[src/rtl/trees_pkg.sv]
// Shared types for the tree object pool and its scheduler.
// Screen coordinates are signed 11-bit values.
package trees_pkg;

  localparam int TREES_DEFAULT = 16;
  localparam int COORD_W = 11;

  typedef logic signed [COORD_W-1:0] coord_t;

  typedef enum logic [2:0] {
    IDLE,
    COUNT,
    SEARCH,
    DEPLOY,
    WAIT_ACK
  } state_t;

endpackage

[src/rtl/lfsr16.sv]
// Free-running 16-bit Galois LFSR, taps 16'hB400.
// Advances on every clock once out of reset.
module lfsr16 #(
  parameter logic [15:0] SEED = 16'hACE1
) (
  input  logic        clk,
  input  logic        resetN,
  output logic [15:0] value
);

  always_ff @(posedge clk or negedge resetN) begin
    if (!resetN) begin
      value <= SEED;
    end else if (value[0]) begin
      value <= (value >> 1) ^ 16'hB400;
    end else begin
      value <= value >> 1;
    end
  end

endmodule

[src/rtl/tree_spawn_scheduler.sv]
// Periodic round-robin deployment of trees into free pool slots,
// with a pseudo-random spawn X folded into [X_MIN, X_MAX].
module tree_spawn_scheduler
  import trees_pkg::*;
#(
  parameter int          NUMBER_OF_TREES = TREES_DEFAULT,
  parameter int          SPAWN_INTERVAL  = 60,
  parameter int          X_MIN           = 32,
  parameter int          X_MAX           = 607,
  parameter logic [15:0] LFSR_SEED       = 16'hACE1,
  parameter int          ACK_TIMEOUT     = 8
) (
  input  logic                       clk,
  input  logic                       resetN,
  input  logic                       enable,
  input  logic                       startOfFrame,
  input  logic [NUMBER_OF_TREES-1:0] isActive,
  output logic [NUMBER_OF_TREES-1:0] deploy_tree,
  output coord_t                     spawnX,
  output logic                       allSlotsBusy,
  output logic [7:0]                 spawnCount
);

  localparam int IW = $clog2(NUMBER_OF_TREES);
  localparam logic [IW-1:0] LAST = IW'(NUMBER_OF_TREES - 1);
  localparam logic [7:0] FRAME_LAST = 8'(SPAWN_INTERVAL - 1);
  localparam logic [7:0] ACK_LAST = 8'(ACK_TIMEOUT - 1);
  localparam logic [10:0] XLO = 11'(X_MIN);
  localparam logic [10:0] XHI = 11'(X_MAX);
  localparam logic [10:0] XSPAN = 11'(X_MAX - X_MIN + 1);

  state_t        state, state_n;
  logic [IW-1:0] rr_ptr, scan_idx, slot, scanned;
  logic [7:0]    frame_cnt, ack_cnt;
  logic [15:0]   lfsr;
  logic [10:0]   x_raw, x_fold;
  logic          free, frame_done;

  lfsr16 #(
    .SEED(LFSR_SEED)
  ) u_lfsr (
    .clk   (clk),
    .resetN(resetN),
    .value (lfsr)
  );

  function automatic logic [IW-1:0] wrap_inc(
    input logic [IW-1:0] i
  );
    return (i == LAST) ? '0 : i + IW'(1);
  endfunction

  // Range span is 512..1024, so one subtraction always lands in range.
  always_comb begin
    x_raw = XLO + 11'(lfsr & 16'h03FF);
    x_fold = x_raw;
    if (x_raw > XHI) begin
      x_fold = x_raw - XSPAN;
    end
  end

  always_comb begin
    state_n = state;
    free = !isActive[scan_idx];
    frame_done = startOfFrame &&
                 (frame_cnt == FRAME_LAST);
    unique case (state)
      IDLE: begin
        if (enable) state_n = COUNT;
      end
      COUNT: begin
        if (frame_done) state_n = SEARCH;
      end
      SEARCH: begin
        if (free) begin
          state_n = DEPLOY;
        end else if (scanned == LAST) begin
          state_n = COUNT;
        end
      end
      DEPLOY: begin
        state_n = WAIT_ACK;
      end
      WAIT_ACK: begin
        if (isActive[slot] ||
            ack_cnt == ACK_LAST) begin
          state_n = COUNT;
        end
      end
      default: state_n = IDLE;
    endcase
    if (!enable) state_n = IDLE;
  end

  always_ff @(posedge clk or negedge resetN) begin
    if (!resetN) begin
      state        <= IDLE;
      rr_ptr       <= '0;
      scan_idx     <= '0;
      slot         <= '0;
      scanned      <= '0;
      frame_cnt    <= '0;
      ack_cnt      <= '0;
      deploy_tree  <= '0;
      spawnX       <= coord_t'(XLO);
      allSlotsBusy <= 1'b0;
      spawnCount   <= '0;
    end else begin
      state       <= state_n;
      deploy_tree <= '0;
      unique case (state)
        IDLE: begin
          frame_cnt <= '0;
        end
        COUNT: begin
          if (frame_done) begin
            frame_cnt <= '0;
            scan_idx  <= rr_ptr;
            scanned   <= '0;
          end else if (startOfFrame) begin
            frame_cnt <= frame_cnt + 8'd1;
          end
        end
        // The pulse is registered here so it is high during DEPLOY.
        SEARCH: begin
          if (state_n == DEPLOY) begin
            slot         <= scan_idx;
            allSlotsBusy <= 1'b0;
            deploy_tree  <= NUMBER_OF_TREES'(1) << scan_idx;
            spawnX       <= coord_t'(x_fold);
            rr_ptr       <= wrap_inc(scan_idx);
            if (spawnCount != 8'hFF) begin
              spawnCount <= spawnCount + 8'd1;
            end
          end else if (!free) begin
            scan_idx <= wrap_inc(scan_idx);
            scanned  <= scanned + IW'(1);
            if (state_n == COUNT) begin
              allSlotsBusy <= 1'b1;
            end
          end
        end
        DEPLOY: begin
          ack_cnt <= '0;
        end
        WAIT_ACK: begin
          ack_cnt <= ack_cnt + 8'd1;
        end
        default: ;
      endcase
    end
  end

endmodule
[config.mk]
export PLATFORM = asap7
export DESIGN_NAME = tree_spawn_scheduler
export DESIGN_NICKNAME = d
export VERILOG_FILES = /design/src/rtl/trees_pkg.sv /design/src/rtl/lfsr16.sv /design/src/rtl/tree_spawn_scheduler.sv
export SDC_FILE = /design/constraint.sdc
export NUM_CORES = 1
export LEC_CHECK = 0
export BUFFER_PORTS_ARGS = -buffer_cell BUFx2_ASAP7_75t_R
export CAP_MARGIN = 0
export CORE_MARGIN = 2
export CORE_UTILIZATION = 40
export CORNER = BC
export DETAILED_ROUTE_END_ITERATION = 10
export GPL_TIMING_DRIVEN = 0
export PLACE_DENSITY = 0.64
export SYNTH_ARGS = -nofsm -noshare
export SYNTH_HDL_FRONTEND = slang
export SYNTH_HIERARCHICAL = 1
export SYNTH_MINIMUM_KEEP_SIZE = 0
export SYNTH_SLANG_ARGS = --single-unit
[constraint.sdc]
# times in ps, capacitances in fF
create_clock -name clk -period 390 [get_ports clk]
set_input_delay 19.5 -clock clk [delete_from_list [all_inputs] [get_ports clk]]
set_output_delay 19.5 -clock clk [all_outputs]
set_load 3 [all_outputs]
==> impl_metrics.yaml, run 1 <==
synthesis:
  synth.yosys.warnings: 33
  avgSynthCellArea_sq_um: 0.1445
  syn-instance-count: 450
  synthesis.area_sq_um: 65.03
worst_setup_path:
  path_max_fanout: 10
  critical_path.startpoint_type: "flop"
  setup.worst_path.start: "scan_idx[2]"
  setup.worst_path.end_class: "flop"
  cp_data_arrival_time_ps: 299
  r2r-end: "spawnX[2]"
  critical_path_required_ps: 424
  worst-setup-path-type: "flop to flop"
  ff2ff_setup_slack_ps: 125
  ff2ff_path_depth: 8
  rr_startpoint: "scan_idx[2]"
  worst_setup_ep: "spawnX[2]"
global_route:
  global_route_wire_length_before_repair_um: 1995
  global_route.usage.total_pct: 5.383
  grt_max_degree: 87
  grt_pass1_vias: 4118
  grt_remaining_overflow: 0
cells_and_area:
  layout-area-overhead-vs-synth_pct: 19.35
  share_of_cells_above_drive_strength_1_pct: 27.42
  diodes: 0
  final_net_count: 627
sta:
  timing.max_slew.rel_slack_pct: 66.29
  setup-violations-final: 0
  worstMarginPinSlew_ps: 107.9
  layout_min_cycle_time_ps: 264.6
  maxSlewViolCount: 0
  clock-skew-final_ps: 3.679
  timing.fmax_mhz: 3779
  unrepaired_setup_endpoints_after_global_routing: "no"
  finalHoldViolations: 0
  fin_worst_hold_slack_ps: 5.126
  layout_worst_path_cycle_share_pct: 67.85
  final.setup.tns_ps: 0
flow_run:
  cap_viol_max_count: 0
placed_design:
  finalWeightedCongestion: 0.5458
  hpwlAfterDp_um: 920.6
  numPortBuffers: 54
route:
  drt-wirelength-per-cell_um: 1.769
  wl_final_um: 1240
  drt.antenna.violating_nets: 0
  drt-vias-per-instance: 6.302
  drt_iter0_markers: 150
  detailroute.via_count: 4418
  drc: 0
  drt_pre_antenna_iters: 4
floorplan:
  die_width_um: 16.75
  die_h_um: 16.75
  io_pins: 56
  floorplan.initialDensity_pct: 41.26
  die_area_sq_um: 280.6
  core.rowCount: 46
  design.core.area_sq_um: 157.6
pwr:
  power.density_cell_area_nw_per_um2: 5207
  power_leakage_uw: 0.04054
  ir_worst_vdd_v: 0.001652
run_status:
  status: "completed"
worst_hold_path:
  hp_class: "input pin to flop"
clocking:
  clockRootBuffer: "BUFx4"
  insertion_delay_ps: 48
  cts.repair.resized: 0
  cts_buffers: 9
  cts-htree-levels: 3
  clock_path_buffers: 2
  cts_num_sinks: 86
  worst_setup_hold_path_clk_slew_ps: 17
  cts_tree: "built"
-- cell type report --
cell class                      count  area [sq um]
Buffer                             16         1.560
Clock buffer                       11         1.064
Clock inverter                      2        0.1458
Fill cell                         837         80.00
Inverter                           81         3.601
Multi-Input combinational cell    264         27.13
Sequential cell                    86         32.60
Tap cell                           92         2.683
Tie cell                           87         3.805
Timing Repair Buffer               62         5.016
-- metal layers --
| layer | global-route usage (%) | wire (um) | up-vias |
|---|---|---|---|
| M1 | - | - | 1713 |
| M2 | 11.77 | 486 | 2444 |
| M3 | 10.66 | 601 | 221 |
| M4 | 2.108 | 105 | 38 |
| M5 | 1.759 | 46 | 2 |
| M6 | 0 | 0 | 0 |
| M7 | 0 | 0 | - |
-- cells in the final DEF, fill, tap and decap left out, types with 3 or more instances in the layout --
| cell type | instances |
|---|---|
| OR4x1 | 6 |
| OA21x2 | 14 |
| OAI21x1 | 8 |
| NAND2x1 | 24 |
| AO21x1 | 40 |
| AND2x4 | 5 |
| INVx1 | 80 |
| AND4x1 | 12 |
| AND2x2 | 27 |
| BUFx2 | 71 |
| OA211x2 | 9 |
| TIEHIx1 | 86 |
| AO32x1 | 3 |
| AO21x2 | 4 |
| XOR2x2 | 3 |
| DFFASRHQNx1 | 86 |
| OR3x1 | 26 |
| BUFx4 | 9 |
| XOR2x1 | 3 |
| AND3x1 | 29 |
| BUFx3 | 4 |
| OR2x2 | 4 |
| XNOR2x2 | 3 |
| NOR2x1 | 11 |
| AOI21x1 | 11 |
-- worst min path at each step --
| stage | from | to | depth (start not counted) |
|---|---|---|---|
| after floorplan | resetN | spawnX[5] | 0 |
| after global placement | u_lfsr/value[15] | u_lfsr/value[14] | 1 |
| after detailed placement | u_lfsr/value[15] | u_lfsr/value[14] | 1 |
| after CTS | enable | state[0] | 4 |
| after global routing | enable | state[0] | 4 |
| final | enable | state[0] | 4 |
-- sequential cells by signal, summed over array words and instances, names as in the netlist --
| signal | count |
|---|---|
| deploy_tree | 16 |
| u_lfsr/value | 16 |
| spawnX | 10 |
| ack_cnt | 8 |
| frame_cnt | 8 |
| spawnCount | 8 |
| rr_ptr | 4 |
| scan_idx | 4 |
| scanned | 4 |
| slot | 4 |
| state | 3 |
| allSlotsBusy | 1 |
-- metrics by stage --
step           total power, uW  area (sq um)  util, %  cells  setup WS, ps
6_report                 404.1         77.61    49.24    701         125.4
4_1_cts                  406.1         76.75    48.70    696         127.0
3_5_place_dp             238.0         75.32    47.79    680         130.0
3_3_place_gp             237.7         75.32    47.79    680         131.7
5_1_grt                  420.2         77.61    49.24    701         120.0
2_1_floorplan            223.2         68.70        -    534         156.0
-- critical path: stages (launching register included) --
cell and delay [ps]:
DFFASRHQNx1 56, INVx1 39, AO31x2 30, AOI221x1 11
OA31x2 33, NAND2x2 27, BUFx6f 22, AND2x4 16
AO21x2 11
-- where the power goes --
group / total (uW) / switching, uW / internal [uW]
Clock: 168 / 103 / 64.4
Combinational: 39.4 / 26.3 / 13.1
Sequential: 197 / 0.715 / 196
-- what timing repair did --
| item | 4_1_cts | 5_1_grt |
|---|---|---|
| hold buffers | 3 | 3 |
| setup buffers | 0 | 0 |
| endpoints found under the hold margin | 5 | 32 |
(Power assumes the default switching activity.)
==> inputs of run 2 (changes only) <==
==> constraint.sdc (replaced) <==
# times in ps, capacitances in fF
create_clock -name clk -period 245 [get_ports clk]
set_input_delay 12.25 -clock clk [delete_from_list [all_inputs] [get_ports clk]]
set_output_delay 12.25 -clock clk [all_outputs]
set_load 3 [all_outputs]
==> run 2 against run 1 <==
Compared with the run above:
- sequential cell count unchanged
- clock skew decreased by 0.51 ps
- worst hold slack got worse by 0.61 ps
- global-route usage about the same
- cell area increased by 3.4%
==> impl_metrics.yaml, run 2 (synthesis gave the netlist of run 1 again) <==
worst_setup_path:
  cp_data_arrival_time_ps: 278
  critical_path_required_ps: 280
  worst-setup-path-type: "flop to flop"
  ff2ff_setup_slack_ps: 2
  ff2ff_path_depth: 9
  rr_startpoint: "scan_idx[0]"
  setup.worst_path.end_class: "flop"
  critical_path.startpoint_type: "flop"
  r2r-end: "spawnX[7]"
  path_max_fanout: 7
floorplan:
  io_pins: 56
  die_h_um: 16.75
  core.rowCount: 46
  floorplan.initialDensity_pct: 41.26
  die_area_sq_um: 280.6
  die_width_um: 16.75
  design.core.area_sq_um: 157.6
sta:
  maxSlewViolCount: 0
  unrepaired_setup_endpoints_after_global_routing: "yes"
  setup_slack_ps: 2.086
  layout_min_cycle_time_ps: 242.9
  finalHoldViolations: 0
  clock-skew-final_ps: 3.173
  timing.fmax_mhz: 4117
  worstMarginPinSlew_ps: 74.42
  setup-violations-final: 0
  layout_worst_path_cycle_share_pct: 99.15
  timing.max_slew.rel_slack_pct: 76.74
global_route:
  global_route_wire_length_before_repair_um: 2005
  global_route.usage.total_pct: 5.410
  grt_max_degree: 87
  grt_pass1_vias: 4182
  grt_remaining_overflow: 0
route:
  drt-wirelength-per-cell_um: 1.760
  wl_final_um: 1276
  m3_wirelength_um: 623
  drt_iter0_markers: 145
  detailroute.via_count: 4574
  drt.antenna.violating_nets: 0
  routedLengthm2_um: 500
  drc: 0
  drt_pre_antenna_iters: 3
  m4_wire_len_um: 105
  drt-vias-per-instance: 6.309
clocking:
  cts-htree-levels: 3
  cts_buffers: 9
  worst_setup_hold_path_clk_slew_ps: 19
  cts_tree: "built"
  clock_path_buffers: 2
  insertion_delay_ps: 48
  clockRootBuffer: "BUFx4"
  cts_num_sinks: 86
cells_and_area:
  diodes: 0
  commonest_cells_after_routing_fill_and_taps_aside: "DFFASRHQNx1 (86), TIEHIx1 (86), INVx1 (79)"
  final_util_pct: 50.91
  postLayoutCellArea_sq_um: 80.23
  share_of_cells_above_drive_strength_1_pct: 30.49
  layout-area-overhead-vs-synth_pct: 23.39
  largestRegisters: "deploy_tree x16, u_lfsr/value x16, spawnX x10"
  final_net_count: 651
flow_run:
  cap_viol_max_count: 0
worst_hold_path:
  hold_end: "state[2]"
  worstHoldStart: "enable"
  hp_class: "input pin to flop"
  hold_depth: 4
run_status:
  status: "completed"
placed_design:
  hpwlAfterDp_um: 920.6
  finalWeightedCongestion: 0.5458
  total_placed_instance_area_sq_um: 75.32
  numPortBuffers: 54
  dpl_worst_slack_ps: -15.05
pwr:
  ir_worst_vdd_v: 0.002648
  power.density_cell_area_nw_per_um2: 8088
  power_leakage_uw: 0.04374
-- run 2: cell types whose count changed in the layout (fill, tap and decap cells not counted), sizes merged --
| cell | previous run | this run |
|---|---|---|
| BUF | 89 | 111 |
| AOI21 | 11 | 12 |
| OA31 | 1 | 2 |
-- run 2: how the worst max path moves through the flow --
| stage | from | to | slack, ps |
|---|---|---|---|
| floorplan | scan_idx[1] | scan_idx[0] | 11 |
| global placement | scan_idx[2] | spawnX[2] | -13 |
| detailed placement | scan_idx[2] | spawnX[2] | -15 |
| CTS | scan_idx[1] | spawnX[8] | 0.2 |
| global route | scan_idx[0] | spawnX[7] | -0.9 |
| finish | scan_idx[0] | spawnX[7] | 2 |
-- run 2: what timing repair did --
item                                    4_1_cts  5_1_grt
endpoints found under the setup margin       42       19
pin swaps                                     2        4
hold buffers                                  7        4
gates resized for setup                       4        6
gates cloned                                  1        2
setup buffers                                 6       10
hold endpoints to repair                      5       32
-- run 2: power breakdown --
part | switching (uW) | leakage, uW | internal (uW)
logic | 43.2 | 0.0339 | 24.5
clock network | 165 | 0.000870 | 103
registers | 1.12 | 0.00896 | 312
-- run 2: metal layers --
| metal | global-route usage, % | share of wire [%] | vias to the layer above |
|---|---|---|---|
| M7 | 0 | 0 | - |
| M5 | 1.817 | 3.7 | 2 |
| M1 | - | - | 1766 |
| M6 | 0 | 0 | 0 |
| M4 | 2.108 | 8.2 | 44 |
| M2 | 11.86 | 39 | 2535 |
| M3 | 10.66 | 49 | 227 |
-- run 2: per-stage QoR --
stage / power, uW / hold slack [ps] / std cells / setup TNS [ps]
2_1_floorplan: 355.3 / -13.54 / 534 / 0
3_3_place_gp: 378.3 / 28.08 / 680 / -173.6
3_5_place_dp: 378.9 / 28.43 / 680 / -205.1
4_1_cts: 649.1 / 1.569 / 707 / 0
5_1_grt: 673.9 / 1.328 / 725 / -2.050
6_report: 648.9 / 4.516 / 725 / 0
-- run 2: worst max-delay path, stage by stage (launching register included) --
cell and delay [ps]:
DFFASRHQNx1 48, BUFx12 23, BUFx3 14, AND2x2 19, AOI221x1 21, OA31x2 30, AND2x4 21, BUFx4 22
NAND2x1 10, OA21x2 16
-- run 2: layout make-up --
| type | instances | area (sq um) |
|---|---|---|
| plain buffers | 16 | 1.764 |
| clock buffers | 11 | 1.064 |
| clock inverters | 2 | 0.1458 |
| fillers | 835 | 77.38 |
| inverters | 81 | 3.616 |
| multi-input cells | 266 | 27.56 |
| flip-flops and latches | 86 | 32.60 |
| well taps | 92 | 2.683 |
| tie cells | 87 | 3.805 |
| repair buffers | 84 | 6.998 |
